The PDK used here is IHP SG13G2 with a modified .lib file: the timing, capacitance and power values were changed, while the .lef, .gds and wire RC files are unchanged. All results below are for the modified .lib, and differ from what the original PDK gives.

===== config.mk =====
export PLATFORM = ihp-sg13g2
export DESIGN_NAME = vga_timing_gen_param
export DESIGN_NICKNAME = d
export VERILOG_FILES = /design/src/rtl/vga_timing_gen_param.sv
export SDC_FILE = /design/constraint.sdc
export NUM_CORES = 1
export LEC_CHECK = 0
export BUFFER_PORTS_ARGS = -buffer_cell sg13g2_buf_2
export CORE_MARGIN = 25
export CORE_UTILIZATION = 55
export DETAILED_ROUTE_END_ITERATION = 12
export LIB_FILES = /design/modified/sg13g2_stdcell_typ_1p20V_25C.lib
export PLACE_DENSITY = 0.85
export SYNTH_ARGS = -nofsm -noshare
export SYNTH_HDL_FRONTEND = slang
export SYNTH_SLANG_ARGS = --single-unit
export TNS_END_PERCENT = 30

===== constraint.sdc =====
create_clock -name i_clk -period 3.3 [get_ports i_clk]
set_clock_uncertainty 0.2 [all_clocks]
set_input_delay 0.66 -clock i_clk [delete_from_list [all_inputs] [get_ports i_clk]]
set_output_delay 0.66 -clock i_clk [all_outputs]
set_load 0.01 [all_outputs]

===== src/rtl/vga_timing_gen_param.sv =====
// Parameterised VGA timing generator: pixel/line counters, scaled fetch coordinates,
// and a two-stage output pipeline that keeps colour, syncs and enable aligned.
module vga_timing_gen_param #(
    parameter int unsigned H_ACTIVE   = 800,
    parameter int unsigned H_FP       = 40,
    parameter int unsigned H_SYNC     = 128,
    parameter int unsigned H_BP       = 88,
    parameter int unsigned V_ACTIVE   = 600,
    parameter int unsigned V_FP       = 1,
    parameter int unsigned V_SYNC     = 4,
    parameter int unsigned V_BP       = 23,
    parameter bit          HSYNC_POL  = 1'b1,
    parameter bit          VSYNC_POL  = 1'b1,
    parameter int unsigned COLOR_BITS = 2,
    parameter int unsigned SCALE_X    = 4,
    parameter int unsigned SCALE_Y    = 4,
    localparam int unsigned XW = (H_ACTIVE / SCALE_X > 1) ? $clog2(H_ACTIVE / SCALE_X) : 1,
    localparam int unsigned YW = (V_ACTIVE / SCALE_Y > 1) ? $clog2(V_ACTIVE / SCALE_Y) : 1
) (
    input  logic                  i_clk,
    input  logic                  i_rst_n,
    input  logic [COLOR_BITS-1:0] i_red,
    input  logic [COLOR_BITS-1:0] i_green,
    input  logic [COLOR_BITS-1:0] i_blue,
    output logic                  o_fetch,
    output logic [XW-1:0]         o_x,
    output logic [YW-1:0]         o_y,
    output logic [COLOR_BITS-1:0] o_red,
    output logic [COLOR_BITS-1:0] o_green,
    output logic [COLOR_BITS-1:0] o_blue,
    output logic                  o_hsync,
    output logic                  o_vsync,
    output logic                  o_de,
    output logic                  o_frame_start
);

    localparam int unsigned H_TOTAL = H_ACTIVE + H_FP + H_SYNC + H_BP;
    localparam int unsigned V_TOTAL = V_ACTIVE + V_FP + V_SYNC + V_BP;
    localparam int unsigned HCW     = $clog2(H_TOTAL + 1);
    localparam int unsigned VCW     = $clog2(V_TOTAL + 1);
    localparam int unsigned SXW     = (SCALE_X > 1) ? $clog2(SCALE_X) : 1;
    localparam int unsigned SYW     = (SCALE_Y > 1) ? $clog2(SCALE_Y) : 1;

    // Async assert, synchronous release of the internal reset
    logic [1:0] rst_sync;
    logic       rst_s;

    always_ff @(posedge i_clk or negedge i_rst_n) begin
        if (!i_rst_n) rst_sync <= '0;
        else          rst_sync <= {rst_sync[0], 1'b1};
    end

    assign rst_s = rst_sync[1];

    logic [HCW-1:0] hc;
    logic [VCW-1:0] vc;
    logic [SXW-1:0] xsub;
    logic [SYW-1:0] ysub;
    logic [XW-1:0]  xq;
    logic [YW-1:0]  yq;
    logic           h_wrap;
    logic           v_wrap;
    logic           active;
    logic           hs_on;
    logic           vs_on;
    logic           origin;

    assign h_wrap = (hc == HCW'(H_TOTAL - 1));
    assign v_wrap = (vc == VCW'(V_TOTAL - 1));
    assign active = (hc < HCW'(H_ACTIVE)) && (vc < VCW'(V_ACTIVE));
    assign hs_on  = (hc >= HCW'(H_ACTIVE + H_FP)) && (hc < HCW'(H_ACTIVE + H_FP + H_SYNC));
    assign vs_on  = (vc >= VCW'(V_ACTIVE + V_FP)) && (vc < VCW'(V_ACTIVE + V_FP + V_SYNC));
    assign origin = (hc == '0) && (vc == '0);

    // Raster counters; xq/yq track hc/SCALE_X and vc/SCALE_Y without division
    always_ff @(posedge i_clk or negedge rst_s) begin
        if (!rst_s) begin
            hc   <= '0;
            vc   <= '0;
            xsub <= '0;
            ysub <= '0;
            xq   <= '0;
            yq   <= '0;
        end else if (h_wrap) begin
            hc   <= '0;
            xsub <= '0;
            xq   <= '0;
            if (v_wrap) begin
                vc   <= '0;
                ysub <= '0;
                yq   <= '0;
            end else begin
                vc <= vc + VCW'(1);
                if (vc < VCW'(V_ACTIVE - 1)) begin
                    if (ysub == SYW'(SCALE_Y - 1)) begin
                        ysub <= '0;
                        yq   <= yq + YW'(1);
                    end else begin
                        ysub <= ysub + SYW'(1);
                    end
                end
            end
        end else begin
            hc <= hc + HCW'(1);
            if (hc < HCW'(H_ACTIVE - 1)) begin
                if (xsub == SXW'(SCALE_X - 1)) begin
                    xsub <= '0;
                    xq   <= xq + XW'(1);
                end else begin
                    xsub <= xsub + SXW'(1);
                end
            end
        end
    end

    // Stage 1: fetch request and delayed timing terms
    logic de1;
    logic hs1;
    logic vs1;
    logic fs1;

    always_ff @(posedge i_clk or negedge rst_s) begin
        if (!rst_s) begin
            o_fetch <= 1'b0;
            o_x     <= '0;
            o_y     <= '0;
            de1     <= 1'b0;
            hs1     <= ~HSYNC_POL;
            vs1     <= ~VSYNC_POL;
            fs1     <= 1'b0;
        end else begin
            o_fetch <= active;
            de1     <= active;
            if (active) begin
                o_x <= xq;
                o_y <= yq;
            end
            hs1 <= hs_on ? HSYNC_POL : ~HSYNC_POL;
            vs1 <= vs_on ? VSYNC_POL : ~VSYNC_POL;
            fs1 <= origin;
        end
    end

    // Stage 2: pins; colour is the pixel fetched during stage 1, blanked outside active
    always_ff @(posedge i_clk or negedge rst_s) begin
        if (!rst_s) begin
            o_red         <= '0;
            o_green       <= '0;
            o_blue        <= '0;
            o_hsync       <= ~HSYNC_POL;
            o_vsync       <= ~VSYNC_POL;
            o_de          <= 1'b0;
            o_frame_start <= 1'b0;
        end else begin
            o_red         <= de1 ? i_red   : '0;
            o_green       <= de1 ? i_green : '0;
            o_blue        <= de1 ? i_blue  : '0;
            o_hsync       <= hs1;
            o_vsync       <= vs1;
            o_de          <= de1;
            o_frame_start <= fs1;
        end
    end

endmodule


===== ihp-sg13g2_excerpts/config.mk =====
# Excerpt of ihp-sg13g2/config.mk
# A value set with ?= is a default, which the design's own settings replace.
export DONT_USE_CELLS += \
sg13g2_lgcp_1 \
sg13g2_sighold \
sg13g2_slgcp_1 \
sg13g2_dfrbp_2
export CORE_MARGIN ?= 17.5
export PLACE_DENSITY ?= 0.65
export MIN_ROUTING_LAYER    ?= Metal2
export MAX_ROUTING_LAYER    ?= Metal5

===== ihp-sg13g2_excerpts/tech.lef =====
# Excerpt of ihp-sg13g2/lef/sg13g2_tech.lef
LAYER Metal1
  TYPE ROUTING ;
  DIRECTION HORIZONTAL ;
  PITCH 0.42 ;
  WIDTH 0.16 ;
END Metal1
LAYER Metal2
  TYPE ROUTING ;
  DIRECTION VERTICAL ;
  PITCH 0.48 ;
  WIDTH 0.20 ;
END Metal2
LAYER Metal3
  TYPE ROUTING ;
  DIRECTION HORIZONTAL ;
  PITCH 0.42 ;
  WIDTH 0.20 ;
END Metal3
LAYER Metal4
  TYPE ROUTING ;
  DIRECTION VERTICAL ;
  PITCH 0.48 ;
  WIDTH 0.20 ;
END Metal4
LAYER Metal5
  TYPE ROUTING ;
  DIRECTION HORIZONTAL ;
  PITCH 0.42 ;
  WIDTH 0.20 ;
END Metal5
# Excerpt of ihp-sg13g2/lef/sg13g2_stdcell.lef
SITE CoreSite
  CLASS CORE ;
  SIZE 0.48 BY 3.78 ;
END CoreSite

===== ihp-sg13g2_excerpts/setRC.tcl =====
# Excerpt of ihp-sg13g2/setRC.tcl
# kohm/um and pF/um, for estimates until the routed wires are extracted.
set_layer_rc -layer Metal2 -resistance 2.53519E-03 -capacitance 1.69121E-04
set_layer_rc -layer Metal3 -resistance 1.54329E-03 -capacitance 1.82832E-04
set_layer_rc -layer Metal4 -resistance 6.31424E-04 -capacitance 1.66454E-04
set_layer_rc -layer Metal5 -resistance 6.84051E-04 -capacitance 8.57431E-05
set_wire_rc -signal -resistance 2.07259E-03 -capacitance 1.73072E-04
set_wire_rc -clock -resistance 2.48603E-03 -capacitance 1.44812E-04

===== ihp-sg13g2_excerpts/modified/cells.lib =====
/* modified .lib (not the original values) */
/* An excerpt, not the whole library; the values are the modified ones that the flow read. Cells:
   for some kinds of gate, the type with the most instances after synthesis of run 1. It also covers
   part of the worst setup path after synthesis of run 1. Delay tables are given for some arcs of
   that path, cut to the rows and columns near its slews and loads. Of an arc's conditions, only
   those that set its delay on the path are kept. The other tables are samples, cut to their first
   index points. Other cells, attributes and tables are omitted. */
/* /design/modified/sg13g2_stdcell_typ_1p20V_25C.lib (modified) */
library (sg13g2_stdcell_typ_1p20V_25C) {
  delay_model : table_lookup;
  capacitive_load_unit (1,pf);
  leakage_power_unit : "1pW";
  time_unit : "1ns";
  voltage_unit : "1V";
  nom_voltage : 1.2;
  power_lut_template (POWER_7x7ds1) {
    variable_1 : input_transition_time;
    variable_2 : total_output_net_capacitance;
  }
  lu_table_template (TIMING_DELAY_7x7ds1) {
    variable_1 : input_net_transition;
    variable_2 : total_output_net_capacitance;
  }
  power_lut_template (passive_POWER_7x1ds1) {
    variable_1 : input_transition_time;
  }
  cell (sg13g2_a21oi_1) {
    area : 9.072;
    cell_leakage_power : 62.9624;
    pin (Y) {
      direction : "output";
      function : "!((A1*A2)+B1)";
      max_capacitance : 0.3;
      timing () {
        related_pin : "A1";
        timing_sense : negative_unate;
        timing_type : combinational;
        cell_rise (TIMING_DELAY_7x7ds1) {
          index_1 ("0.0186, 0.0966");
          index_2 ("0.001, 0.0234, 0.039");
          values ( \
            "0.0567613, 0.216231, 0.325171", \
            "0.0879038, 0.255506, 0.364959" \
          );
        }
      }
    }
    pin (A1) {
      direction : "input";
      capacitance : 0.00319476;
    }
    pin (A2) {
      direction : "input";
      capacitance : 0.00323246;
    }
    pin (B1) {
      direction : "input";
      capacitance : 0.00305099;
    }
  }
  cell (sg13g2_and2_1) {
    area : 9.072;
    cell_leakage_power : 159.628;
    pin (X) {
      direction : "output";
      function : "(A*B)";
      max_capacitance : 0.3;
    }
    pin (A) {
      direction : "input";
      capacitance : 0.00274596;
    }
    pin (B) {
      direction : "input";
      capacitance : 0.00273901;
    }
  }
  cell (sg13g2_and4_1) {
    area : 14.5152;
    pin (X) {
      direction : "output";
      function : "(A*B*C*D)";
      max_capacitance : 0.3;
      timing () {
        related_pin : "D";
        timing_sense : positive_unate;
        timing_type : combinational;
        cell_rise (TIMING_DELAY_7x7ds1) {
          index_1 ("0.0186, 0.0966, 0.174, 0.3294, 0.6408");
          index_2 ("0.001, 0.0234");
          values ( \
            "0.19414, 0.309296", \
            "0.23299, 0.348679", \
            "0.261524, 0.378667", \
            "0.305393, 0.426303", \
            "0.370919, 0.498562" \
          );
        }
      }
    }
    pin (A) {
      direction : "input";
      capacitance : 0.00255935;
    }
    pin (B) {
      direction : "input";
      capacitance : 0.00269545;
    }
    pin (C) {
      direction : "input";
      capacitance : 0.00269049;
    }
    pin (D) {
      direction : "input";
      capacitance : 0.00269908;
    }
  }
  cell (sg13g2_buf_1) {
    area : 7.2576;
    cell_leakage_power : 77.2219;
    pin (X) {
      direction : "output";
      function : "A";
      max_capacitance : 0.3;
    }
    pin (A) {
      direction : "input";
      capacitance : 0.00337245;
    }
  }
  cell (sg13g2_buf_4) {
    area : 14.5152;
    pin (X) {
      direction : "output";
      function : "A";
      max_capacitance : 1.2;
      timing () {
        related_pin : "A";
        timing_sense : positive_unate;
        timing_type : combinational;
        cell_rise (TIMING_DELAY_7x7ds1) {
          index_1 ("0.0186, 0.0966");
          index_2 ("0.001, 0.0936");
          values ( \
            "0.0701541, 0.145007", \
            "0.111436, 0.18746" \
          );
        }
      }
    }
    pin (A) {
      direction : "input";
      capacitance : 0.0055162;
    }
  }
  cell (sg13g2_dfrbpq_1) {
    area : 48.9888;
    cell_leakage_power : 301.204;
    pin (Q) {
      direction : "output";
      function : "IQ";
      max_capacitance : 0.3;
      timing () {
        related_pin : "CLK";
        timing_sense : non_unate;
        timing_type : rising_edge;
        cell_fall (TIMING_DELAY_7x7ds1) {
          index_1 ("0.0186, 0.0966");
          index_2 ("0.0234, 0.039");
          values ( \
            "0.240486, 0.280291", \
            "0.283881, 0.323843" \
          );
        }
      }
    }
    pin (CLK) {
      direction : "input";
      capacitance : 0.00279738;
      internal_power () {
        rise_power (passive_POWER_7x1ds1) {
          index_1 ("0.0186, 0.0966");
          values ( \
            "0.0055234, 0.00533025" \
          );
        }
      }
    }
    pin (D) {
      direction : "input";
      capacitance : 0.00143382;
    }
    pin (RESET_B) {
      direction : "input";
      capacitance : 0.00513753;
    }
    ff (IQ,IQN) {
      clear : "RESET_B'";
      clocked_on : "CLK";
      next_state : "D";
    }
  }
  cell (sg13g2_inv_1) {
    area : 5.4432;
    cell_leakage_power : 51.6626;
    pin (Y) {
      direction : "output";
      function : "!(A)";
      max_capacitance : 0.3;
      timing () {
        related_pin : "A";
        timing_sense : negative_unate;
        timing_type : combinational;
        cell_rise (TIMING_DELAY_7x7ds1) {
          index_1 ("0.0186, 0.0966");
          index_2 ("0.001, 0.0234, 0.039");
          values ( \
            "0.0234438, 0.0967825, 0.146076", \
            "0.0454101, 0.145212, 0.19647" \
          );
        }
      }
    }
    pin (A) {
      direction : "input";
      capacitance : 0.00341227;
    }
  }
  cell (sg13g2_mux2_1) {
    area : 18.144;
    cell_leakage_power : 243.876;
    pin (X) {
      direction : "output";
      function : "(!S*A0)+(S*A1)";
      max_capacitance : 0.3;
      timing () {
        related_pin : "S";
        timing_sense : negative_unate;
        timing_type : combinational;
        when : "(A0 * !A1)";
        cell_fall (TIMING_DELAY_7x7ds1) {
          index_1 ("0.0186, 0.0966, 0.174");
          index_2 ("0.001, 0.0234");
          values ( \
            "0.135835, 0.20059", \
            "0.168552, 0.233237", \
            "0.189401, 0.25397" \
          );
        }
      }
      internal_power () {
        related_pin : "S";
        rise_power (POWER_7x7ds1) {
          index_1 ("0.0186, 0.0966");
          index_2 ("0.001, 0.0234, 0.039");
          values ( \
            "0.00453838, 0.00472868, 0.00474243", \
            "0.00449272, 0.00467336, 0.00470256" \
          );
        }
      }
    }
    pin (A0) {
      direction : "input";
      capacitance : 0.00394838;
    }
    pin (A1) {
      direction : "input";
      capacitance : 0.00409615;
    }
    pin (S) {
      direction : "input";
      capacitance : 0.00717144;
    }
  }
  cell (sg13g2_nand2_1) {
    area : 7.2576;
    cell_leakage_power : 98.3072;
    pin (Y) {
      direction : "output";
      function : "!(A*B)";
      max_capacitance : 0.3;
      timing () {
        related_pin : "A";
        timing_sense : negative_unate;
        timing_type : combinational;
        cell_rise (TIMING_DELAY_7x7ds1) {
          index_1 ("0.0186, 0.0966, 0.174");
          index_2 ("0.001, 0.0234, 0.039");
          values ( \
            "0.0231724, 0.0885975, 0.132698", \
            "0.0445797, 0.132103, 0.177777", \
            "0.0552629, 0.166574, 0.217703" \
          );
        }
      }
    }
    pin (A) {
      direction : "input";
      capacitance : 0.00354969;
    }
    pin (B) {
      direction : "input";
      capacitance : 0.00366309;
    }
  }
  cell (sg13g2_nor2_1) {
    area : 7.2576;
    cell_leakage_power : 73.8019;
    pin (Y) {
      direction : "output";
      function : "!(A+B)";
      max_capacitance : 0.3;
    }
    pin (A) {
      direction : "input";
      capacitance : 0.00410492;
    }
    pin (B) {
      direction : "input";
      capacitance : 0.00394073;
    }
  }
  cell (sg13g2_nor3_2) {
    area : 16.3296;
    pin (Y) {
      direction : "output";
      function : "!(A+B+C)";
      max_capacitance : 0.6;
      timing () {
        related_pin : "B";
        timing_sense : negative_unate;
        timing_type : combinational;
        cell_rise (TIMING_DELAY_7x7ds1) {
          index_1 ("0.0186, 0.0966");
          index_2 ("0.001, 0.0468");
          values ( \
            "0.0756961, 0.315192", \
            "0.104415, 0.349231" \
          );
        }
      }
    }
    pin (A) {
      direction : "input";
      capacitance : 0.00777558;
    }
    pin (B) {
      direction : "input";
      capacitance : 0.00776493;
    }
    pin (C) {
      direction : "input";
      capacitance : 0.007522;
    }
  }
  cell (sg13g2_o21ai_1) {
    area : 9.072;
    cell_leakage_power : 134.238;
    pin (Y) {
      direction : "output";
      function : "!((A1+A2)*B1)";
      max_capacitance : 0.3;
      timing () {
        related_pin : "A1";
        timing_sense : negative_unate;
        timing_type : combinational;
        cell_rise (TIMING_DELAY_7x7ds1) {
          index_1 ("0.0186, 0.0966");
          index_2 ("0.001, 0.0234, 0.039");
          values ( \
            "0.0969202, 0.324259, 0.479927", \
            "0.138255, 0.371246, 0.527324" \
          );
        }
      }
    }
    pin (A1) {
      direction : "input";
      capacitance : 0.00482132;
    }
    pin (A2) {
      direction : "input";
      capacitance : 0.00477706;
    }
    pin (B1) {
      direction : "input";
      capacitance : 0.00458977;
    }
  }
  cell (sg13g2_or3_1) {
    area : 12.7008;
    cell_leakage_power : 96.3192;
    pin (X) {
      direction : "output";
      function : "(A+B+C)";
      max_capacitance : 0.3;
    }
    pin (A) {
      direction : "input";
      capacitance : 0.00360598;
    }
    pin (B) {
      direction : "input";
      capacitance : 0.00351341;
    }
    pin (C) {
      direction : "input";
      capacitance : 0.00334028;
    }
  }
  cell (sg13g2_or3_2) {
    area : 14.5152;
    pin (X) {
      direction : "output";
      function : "(A+B+C)";
      max_capacitance : 0.6;
      timing () {
        related_pin : "A";
        timing_sense : positive_unate;
        timing_type : combinational;
        cell_fall (TIMING_DELAY_7x7ds1) {
          index_1 ("0.0186, 0.0966, 0.174, 0.3294");
          index_2 ("0.001, 0.0468");
          values ( \
            "0.207214, 0.319703", \
            "0.241035, 0.354257", \
            "0.266238, 0.379874", \
            "0.306098, 0.422943" \
          );
        }
      }
    }
    pin (A) {
      direction : "input";
      capacitance : 0.00359411;
    }
    pin (B) {
      direction : "input";
      capacitance : 0.00350494;
    }
    pin (C) {
      direction : "input";
      capacitance : 0.00333143;
    }
  }
  cell (sg13g2_tiehi) {
    area : 7.2576;
    cell_leakage_power : 55.7435;
    pin (L_HI) {
      direction : "output";
      function : "1";
    }
  }
  cell (sg13g2_xnor2_1) {
    area : 14.5152;
    cell_leakage_power : 210.348;
    pin (Y) {
      direction : "output";
      function : "!(A^B)";
      max_capacitance : 0.3;
      timing () {
        related_pin : "A";
        timing_sense : non_unate;
        timing_type : combinational;
        cell_rise (TIMING_DELAY_7x7ds1) {
          index_1 ("0.0186, 0.0966, 0.174");
          index_2 ("0.001, 0.0234");
          values ( \
            "0.0734347, 0.25166", \
            "0.110616, 0.295087", \
            "0.133714, 0.332595" \
          );
        }
      }
      internal_power () {
        related_pin : "B";
        rise_power (POWER_7x7ds1) {
          index_1 ("0.0186, 0.0966");
          index_2 ("0.001, 0.0234");
          values ( \
            "0.00525008, 0.00522826", \
            "0.00502753, 0.00513158" \
          );
        }
      }
    }
    pin (A) {
      direction : "input";
      capacitance : 0.00668993;
    }
    pin (B) {
      direction : "input";
      capacitance : 0.00605509;
    }
  }
}

Results with the modified .lib:
# After elaboration in Yosys (flattened, before gate mapping)
# Cells that the tools add are included.
[word_totals] reg_bits=73 input_bits=8 output_inout_bits=27
[op_classes] n_addsub=6 magnitude_cmp=8 eq_ne=4 n_mux=19 n_reduce_logical=13
[ops] op="$mux W8" count=6
[ops] op="$lt A11 B10 Y1 const B" count=3
[ops] op="$lt A10 B10 Y1 const B" count=3
[ops] op="$mux W2" count=9
[ops] op="$add A8 B1 Y8 const B" count=2
[ops] op="$add A11 B1 Y11 const B" count=1
[ops] op="$eq A11 B11 Y1 const B" count=1
[ops] op="$ge A11 B10 Y1 const B" count=1
[ops] op="$logic_not A11 Y1" count=1
[ops] op="$mux W11" count=1
[ops] op="$add A10 B1 Y10 const B" count=1
[ops] op="$eq A10 B10 Y1 const B" count=1
[ops] op="$ge A10 B10 Y1 const B" count=1
[ops] op="$logic_not A10 Y1" count=1
[ops] op="$mux W10" count=1
[ops] op="$reduce_bool A2 Y1" count=4
[ops] op="$add A2 B1 Y2 const B" count=2
[ops] op="$eq A2 B2 Y1 const B" count=2
[ops] op="$logic_and A1 B1 Y1" count=4
[ops] op="$reduce_and A2 Y1" count=2
[ops] op="$reduce_and A3 Y1" count=1
[ops] op="$mux W1" count=2

# Longest topological paths before layout
# Gate-level depths: netlist of run 1.
[logic_depth] ltp_word=4 ltp_mapped=7 mapped_depth_nobuf=5

# Worst setup path after synthesis of run 1
# Ideal clock, no wire load.
[synth_timing] path_type="register to register" startpoint="register hc[5]" endpoint="register yq[2]" t_arrival_ps=1601 required_ps=2960 setup_slack_ps=1359 path_stages_with_launch=7 path_cell_list="dfrbpq_1 > or3_2 > nor3_2 > and4_1 > buf_4 > and4_1 > mux2_1"
[synth_between] elab_chain_len=2
[synth_lines] item="from (decl)" line="55" text="logic [HCW-1:0] hc;"
[synth_lines] item="from (signal assigned)" line="104" text="hc <= hc + HCW'(1);"
[synth_lines] item="$eq A11 B11 Y1" line="68" text="assign h_wrap = (hc == HCW'(H_TOTAL - 1));"
[synth_lines] item="$reduce_and A3 Y1 (no source line)"
[synth_lines] item="to (signal assigned)" line="97" text="yq <= yq + YW'(1);"
[synth_lines] item="to (decl)" line="60" text="logic [YW-1:0] yq;"
# Every way passes these cells.
# A chain may end at the register's enable or synchronous reset.

# Final worst setup path of run 1
[layout_timing] startpoint="register hc[5]" endpoint="register yq[6]"
# Same word-level chain as after synthesis.

# Use of the excerpt's cells after synthesis of run 1
[synth_cells_by_type] cell_type="dfrbpq_1" count=73 total_area_um2=3576.2
[synth_cells_by_type] cell_type="mux2_1" count=22 total_area_um2=399.2
[synth_cells_by_type] cell_type="nand2_1" count=19 total_area_um2=137.9
[synth_cells_by_type] cell_type="nor2_1" count=19 total_area_um2=137.9
[synth_cells_by_type] cell_type="xnor2_1" count=16 total_area_um2=232.2
[synth_cells_by_type] cell_type="o21ai_1" count=15 total_area_um2=136.1
[synth_cells_by_type] cell_type="and2_1" count=14 total_area_um2=127.0
[synth_cells_by_type] cell_type="inv_1" count=12 total_area_um2=65.3
[synth_cells_by_type] cell_type="and4_1" count=10 total_area_um2=145.2
[synth_cells_by_type] cell_type="a21oi_1" count=9 total_area_um2=81.6
[synth_cells_by_type] cell_type="or3_1" count=5 total_area_um2=63.5
[synth_cells_by_type] cell_type="buf_1" count=5 total_area_um2=36.3
[synth_cells_by_type] cell_type="nor3_2" count=2 total_area_um2=32.7
[synth_cells_by_type] cell_type="buf_4" count=2 total_area_um2=29.0
[synth_cells_by_type] cell_type="or3_2" count=1 total_area_um2=14.5
[synth_cells_by_type] cell_type="tiehi" count=1 total_area_um2=7.3
[synth_cells_by_type] cell_type="other types (14)" count=75 total_area_um2=789.3
[synth_cells_by_type] cell_type="all cells" count=300 total_area_um2=6011.1

# Cell delays on the worst setup path before layout of run 1
# Ideal clock, no wire load.
[synth_path_start] path_type="register to register" launch_clk_at_ns=0.0000
[synth_path_arcs] cell_type="dfrbpq_1" arc="CLK to Q" edge_in_out="rise to fall" in_slew_ns=0.0000 fanout=8 load_pF=0.0328 cell_delay_ns=0.2540
[synth_path_arcs] cell_type="or3_2" arc="A to X" edge_in_out="fall to fall" in_slew_ns=0.1225 fanout=4 load_pF=0.0192 cell_delay_ns=0.2944
[synth_path_arcs] cell_type="nor3_2" arc="B to Y" edge_in_out="fall to rise" in_slew_ns=0.0826 fanout=7 load_pF=0.0254 cell_delay_ns=0.2289
[synth_path_arcs] cell_type="and4_1" arc="D to X" edge_in_out="rise to rise" in_slew_ns=0.2333 fanout=1 load_pF=0.0058 cell_delay_ns=0.3034
[synth_path_arcs] cell_type="buf_4" arc="A to X" edge_in_out="rise to rise" in_slew_ns=0.0714 fanout=8 load_pF=0.0263 cell_delay_ns=0.1188
[synth_path_arcs] cell_type="and4_1" arc="D to X" edge_in_out="rise to rise" in_slew_ns=0.0445 fanout=1 load_pF=0.0072 cell_delay_ns=0.2391
[synth_path_arcs] cell_type="mux2_1" arc="S to X" edge_in_out="rise to fall" in_slew_ns=0.0784 fanout=1 load_pF=0.0014 cell_delay_ns=0.1622
[synth_path_end] t_arrival_ns=1.6007 required_ns=2.9601 setup_slack_ns=1.3594

Results with the modified .lib:
==> results.py, run 1 <==
metrics = {
    "worst_setup_path": {
        "r2r_end": "yq[6]",
        "endpoint": "yq[6]",
        "critPathMostFrequentCell": "and4_1",
        "reg2reg_from": "hc[5]",
        "r2r_cells": 5,
        "cpPeakStageDelay_ns": 0.48,
        "startpoint": "hc[5]",
        "crit_chain": "or3_2 > nor3_2 > and4_1 > and4_1 > mux2_1",
        "crit_fanout": 8,
        "cp-start-kind": "flop",
        "cp-end-kind": "flop",
        "cp.arrival_ns": 2.27,
        "cp.required_ns": 3.36,
        "reg2reg_slack_ns": 1.09,
        "crit_type": "reg -> reg",
        "cp_slowest_cell": "and4_1",
    },
    "logic_synthesis": {
        "syn_area_sq_um": 6011,
        "ys_warn_count": 1,
        "avgSynthCellArea_sq_um": 20.04,
        "synth_fp_nets": 308,
        "synth_seq_cells": 73,
        "ys_types": 30,
        "seq_area_frac_synth_pct": 59.49,
        "syn_inst": 300,
    },
    "sta": {
        "fmax_mhz": 452.5,
        "tightestPinTransition_ns": 0.4632,
        "setup_viol": 0,
        "slew_viol_final": 0,
        "slew_headroom_pct": 81.53,
        "min_period_over_period_pct": 66.97,
        "period_needed_ns": 2.210,
        "rsz0062_at_grt": "no",
        "drv_fanout": 1,
        "setup_tns_ns": 0,
        "worst_slack_ns": 1.090,
        "hold_viol": 0,
    },
    "routing": {
        "drc": 0,
        "drt-total-wl_um": 9549,
        "wl_per_cell_um": 25.95,
        "vias": 2432,
        "drt_pass1_iterations": 4,
        "routed-wl-metal3_um": 4119,
        "drtIter0Drc": 178,
        "dr_wl_metal4_um": 312,
        "vias_per_cell": 6.609,
        "ant_nets": 0,
        "wl_metal2_um": 5116,
    },
    "cts": {
        "cts_root_buffer": "buf_4",
        "clock_sinks": 73,
        "post_cts_resized": 0,
        "htreeDepth": 4,
        "post-cts-setup-buffers": 0,
        "hold_buffers": 0,
        "cts_tree": "done",
        "cts_buffers": 17,
        "clk_pin_slew_ns": 0.04,
        "clock_latency_ns": 0.39,
        "clock_path_buffers": 2,
    },
    "grt": {
        "grt_pass1_vias": 2424,
        "grt_antenna_before_repair": 0,
        "grt_pass1_wl_um": 15530,
        "grt_max_degree": 17,
        "gr-total-overflow": 0,
        "track_usage_pct": 5.779,
    },
    "place": {
        "pre_cts_slack_ns": 1.131,
        "gp_congestion": 0.5334,
        "portBuffers": 34,
        "dp_hpwl_um": 7252,
    },
    "power_and_ir_drop": {
        "power.share.switching_pct": 25.95,
        "internal_power_w": 0.0007876,
        "power.leakage_nw": 253.7,
        "power_frac_comb_pct": 1.6,
        "total_power_w": 0.001064,
        "switching_power_w": 0.0002762,
        "pwr-share-seq_pct": 55.7,
        "peakVddDrop_mv": 1.052,
        "power.density_nw_per_um2": 156.0,
        "clkPwrFrac_pct": 42.7,
    },
    "cells_and_area": {
        "diodes": 0,
        "layout-drive-gt1-share_pct": 15.22,
        "area_delta_synth_final_pct": 13.46,
        "final_net_count": 371,
    },
    "status": {
        "outcome": "finished, violations left",
        "failed_checks": "max-fanout violations",
    },
    "floorplanning": {
        "fp-row-count": 27,
        "die-width_um": 154.5,
        "start_util_pct": 56.81,
        "io_pins": 35,
        "die_h_um": 154.5,
        "tap_cells": 0,
        "core_area_sq_um": 10580,
        "dieArea_sq_um": 23880,
    },
    "hold_path": {
        "hold_path_class": "reg -> reg",
    },
    "run": {
        "drv_cap": 0,
    },
}
## synth_stat cells
cell type  count  area, sq um
and2_1        14        127.0
nand2b_1       3        27.22
buf_4          2        29.03
nor2_2         1        10.89
xnor2_1       16        232.2
tiehi          1        7.258
nand2_1       19        137.9
nand3b_1       2        25.40
a21o_1         3        38.10
nor2_1        19        137.9
o21ai_1       15        136.1
and3_1         4        50.80
or2_1          2        18.14
mux2_1        22        399.2
and4_1        10        145.2
dfrbpq_1      73         3576
or3_2          1        14.52
xor2_1         3        43.55
or3_1          5        63.50
nand3_1       17        154.2
nor2b_1       11        99.79
buf_1          5        36.29
nor3_1        10        90.72
nor3_2         2        32.66
nor4_1         6        65.32
a221oi_1       5        72.58
a21oi_1        9        81.65
inv_1         12        65.32
nand4_1        7        76.20
and4_2         1        16.33
## flip-flops by register name, summed over array words and instances (netlist names), 8 cells and up
| name | cells |
|---|---|
| o_x | 8 |
| yq | 8 |
| vc | 10 |
| hc | 11 |
| o_y | 8 |
| xq | 8 |
## logic make-up (layout without fill, tap and decap cells)
group	count (synthesis)	after routing	share of synthesized area [%]
buf+inv	19	87	2.173
mux	22	22	6.641
simple gates	134	134	21.52
flops	73	73	59.49
compound gates	32	32	5.463
xor+xnor	19	19	4.588
other cells	1	1	0.1207
## per-stage QoR
| stage | hold WS, ns | util (%) | area [sq um] | cells |
|---|---|---|---|---|
| floorplan | 0.01203 | - | 6011 | 300 |
| global placement | 0.01440 | 60.27 | 6378 | 344 |
| detailed placement | 0.01672 | 60.27 | 6378 | 344 |
| CTS | 0.02813 | 64.45 | 6820 | 368 |
| global route | 0.03176 | 64.45 | 6820 | 368 |
| finish | 0.02655 | 64.45 | 6820 | 368 |
## per-layer routing
layer / global-route usage [%] / part of all wire (%)
Metal2: 15.31 / 54
Metal3: 8.527 / 43
Metal4: 0.07657 / 3.3
Metal5: 0 / 0
## how the worst min path moves through the flow
stage                     startpoint            end  cells past startpoint
after global routing             fs1  o_frame_start                      0
final                            vs1        o_vsync                      0
after global placement           fs1  o_frame_start                      0
after floorplan                  fs1  o_frame_start                      0
after detailed placement         vs1        o_vsync                      0
after CTS                        vs1        o_vsync                      0
## cells in the final DEF (no fill, tap or decap)
cell type  instances
a21o_1             3
a21oi_1            9
a221oi_1           5
and2_1            14
and3_1             4
and4_1            10
and4_2             1
buf_1             24
buf_2             34
buf_4              1
buf_8             16
dfrbpq_1          73
inv_1             12
mux2_1            22
nand2_1           19
nand2b_1           3
nand3_1           17
nand3b_1           2
nand4_1            7
nor2_1            19
nor2_2             1
nor2b_1           11
nor3_1            10
nor3_2             2
nor4_1             6
o21ai_1           15
or2_1              2
or3_1              5
or3_2              1
tiehi              1
xnor2_1           16
xor2_1             3
## layout make-up
class | instances | area, sq um
Timing Repair Buffer | 51 | 431.8
Fill cell | 475 | 3761
Clock buffer | 24 | 442.7
Sequential cell | 73 | 3576
Multi-Input combinational cell | 207 | 2297
Inverter | 12 | 65.32
Tie cell | 1 | 7.258
## power by group through the flow
stage	combinational, W	sequential [W]	clock (W)
2_1_floorplan	0.000000904	0.000608	0
3_5_place_dp	0.0000177	0.000599	0
5_1_grt	0.0000196	0.000592	0.000501
4_1_cts	0.0000177	0.000593	0.000464
6_report	0.0000172	0.000593	0.000454
3_3_place_gp	0.0000168	0.000599	0
## critical path, delay by kind of cell, from the launching register on
family | cells | cell delay (ns)
muxes | 1 | 0.17
DFF | 1 | 0.29
and+or+nand+nor | 4 | 1.41
(Power assumes the default switching activity.)
==> inputs of run 2 (changes only) <==
==> constraint.sdc (replaced) <==
create_clock -name i_clk -period 2.25 [get_ports i_clk]
set_clock_uncertainty 0.2 [all_clocks]
set_input_delay 0.45 -clock i_clk [delete_from_list [all_inputs] [get_ports i_clk]]
set_output_delay 0.45 -clock i_clk [all_outputs]
set_load 0.01 [all_outputs]
Results with the modified .lib:
==> run 2 against run 1 <==
The run still ends with max-fanout violations unresolved. Worst setup slack got worse by 0.84 ns. Non-clock buffer count grew 7. Clock power rose by 48%. Sequential share of layout area is 0.55 points lower. Sequential power rose by 47%. Count of clock-buffer cells in the layout unchanged. Total power up 48%. Worst hold slack got worse by 0.00087 ns. Core utilization is 0.69 points higher. Routed wire length is 1.2% higher. Design area is 1.1% higher. Register-to-register slack got worse by 0.84 ns. Critical endpoint is now o_y[3]. Largest cell class unchanged. Largest power group unchanged. Highest routed layer unchanged.
==> results.py, run 2 (synthesized netlist as in run 1, its figures left out) <==
metrics = {
    "grt": {
        "grt_antenna_before_repair": 0,
        "grt_pass1_vias": 2396,
        "grt_max_degree": 17,
        "gr-total-overflow": 0,
        "track_usage_pct": 5.829,
        "grt_pass1_wl_um": 15800,
    },
    "cts": {
        "htreeDepth": 4,
        "cts_root_buffer": "buf_4",
        "clock_path_buffers": 2,
        "clock_latency_ns": 0.39,
        "hold_buffers": 0,
        "clock_sinks": 73,
        "cts_tree": "done",
        "post_cts_resized": 0,
        "clk_pin_slew_ns": 0.04,
        "post-cts-setup-buffers": 0,
        "cts_buffers": 17,
    },
    "cells_and_area": {
        "layout-drive-gt1-share_pct": 15.47,
        "fin_util_pct": 65.14,
        "layout.cells.non_filler": 375,
        "largest_reg_flops": 11,
        "regArea_sq_um": 3576,
        "diodes": 0,
        "layout_common_cells": "dfrbpq_1, buf_2, buf_1",
        "final_net_count": 378,
        "num-fill-cells": 492,
        "area_delta_synth_final_pct": 14.67,
        "reg_top3": "hc: 11 flops, vc: 10 flops",
        "multi_input_area_sq_um": 2297,
        "top_register": "hc",
        "fin_area_sq_um": 6893,
        "final_common_cell": "dfrbpq_1",
    },
    "place": {
        "dp_hpwl_um": 7299,
        "gp_congestion": 0.5348,
        "portBuffers": 34,
        "postPlaceCellArea_sq_um": 6418,
        "dp_cells": 349,
    },
    "sta": {
        "setup_viol": 0,
        "slew_viol_final": 0,
        "period_needed_ns": 1.999,
        "hold_viol": 0,
        "rsz0062_at_grt": "no",
        "slew_headroom_pct": 80.63,
        "drv_fanout": 1,
        "setup_tns_ns": 0,
        "min_period_over_period_pct": 88.86,
        "tightestPinTransition_ns": 0.4857,
        "fmax_mhz": 500.1,
    },
    "routing": {
        "routed-wl-metal3_um": 4191,
        "vias_per_cell": 6.395,
        "drt_pass1_iterations": 4,
        "drt-total-wl_um": 9668,
        "drtIter0Drc": 214,
        "highest_layer": "Metal4",
        "vias": 2398,
        "wl_per_cell_um": 25.78,
        "drc": 0,
        "wl_metal2_um": 5297,
        "ant_nets": 0,
        "dr_wl_metal4_um": 179,
    },
    "floorplanning": {
        "io_pins": 35,
        "fp-row-count": 27,
        "tap_cells": 0,
        "core_area_sq_um": 10580,
        "start_util_pct": 56.81,
        "die_h_um": 154.5,
        "dieArea_sq_um": 23880,
        "die-width_um": 154.5,
    },
    "worst_setup_path": {
        "cp-start-kind": "flop",
        "reg2reg_from": "vc[7]",
        "crit_type": "reg -> reg",
        "cp-end-kind": "flop",
        "crit_fanout": 8,
        "startpoint": "vc[7]",
        "cp.arrival_ns": 2.00,
        "cp.required_ns": 2.25,
    },
    "run": {
        "drv_cap": 0,
    },
    "status": {
        "failed_checks": "max-fanout violations",
        "outcome": "finished, violations left",
    },
    "power_and_ir_drop": {
        "power.leakage_nw": 245.2,
        "total_power_w": 0.001570,
        "peakVddDrop_mv": 1.577,
        "power.density_nw_per_um2": 227.8,
    },
    "hold_path": {
        "hold_path_class": "reg -> reg",
        "worstHoldStart": "vs1",
    },
}
## run 2: cell count changes in the layout (fill, tap and decap cells not counted), sizes merged
cell         before  now
buf              75   80
dlygate4sd3       0    2
## run 2: through the flow
| stage | hold slack [ns] | worst slack (ns) |
|---|---|---|
| global route | 0.008578 | 0.09089 |
| finish | 0.02567 | 0.2506 |
| CTS | 0.02405 | 0.2622 |
| global placement | 0.01276 | 0.3267 |
| floorplan | 0.01203 | 0.1808 |
| detailed placement | 0.01475 | 0.2930 |
## run 2: worst paths after layout
path,end,slack [ns],depth (start not counted)
min reg2reg,o_vsync,0.03,0
min,o_vsync,0.03,0
max reg2reg,o_y[3],0.25,6
min in group asynchronous,o_x[5],0.30,0
max in group asynchronous,xq[2],0.99,2
max,o_y[3],0.25,6
## run 2: power by group
group / switching (W) / internal, W / total (W)
clock: 0.000390 / 0.000283 / 0.000674
sequential: 0.00000240 / 0.000867 / 0.000869
combinational: 0.0000209 / 0.00000602 / 0.0000269
total: 0.000414 / 0.00116 / 0.00157
## run 2: layout make-up
type	count	share of cell area (%)
tie cells	1	0.1053
repair buffers	58	7.318
clock buffers	24	6.423
multi-input cells	207	33.32
inverters	12	0.9476
flip-flops and latches	73	51.88
## run 2: metal layers
| metal | vias up | GRT usage (%) |
|---|---|---|
| Metal1 | 1260 | - |
| Metal2 | 1100 | 15.37 |
| Metal3 | 38 | 8.689 |
| Metal4 | 0 | 0.03828 |
| Metal5 | - | 0 |
## run 2: critical path, cell delays in order, from the launching register on
cell      delay, ns
dfrbpq_1       0.31
nor3_1         0.15
a221oi_1       0.45
nand2b_1       0.30
buf_2          0.22
nand2_1        0.10
o21ai_1        0.08
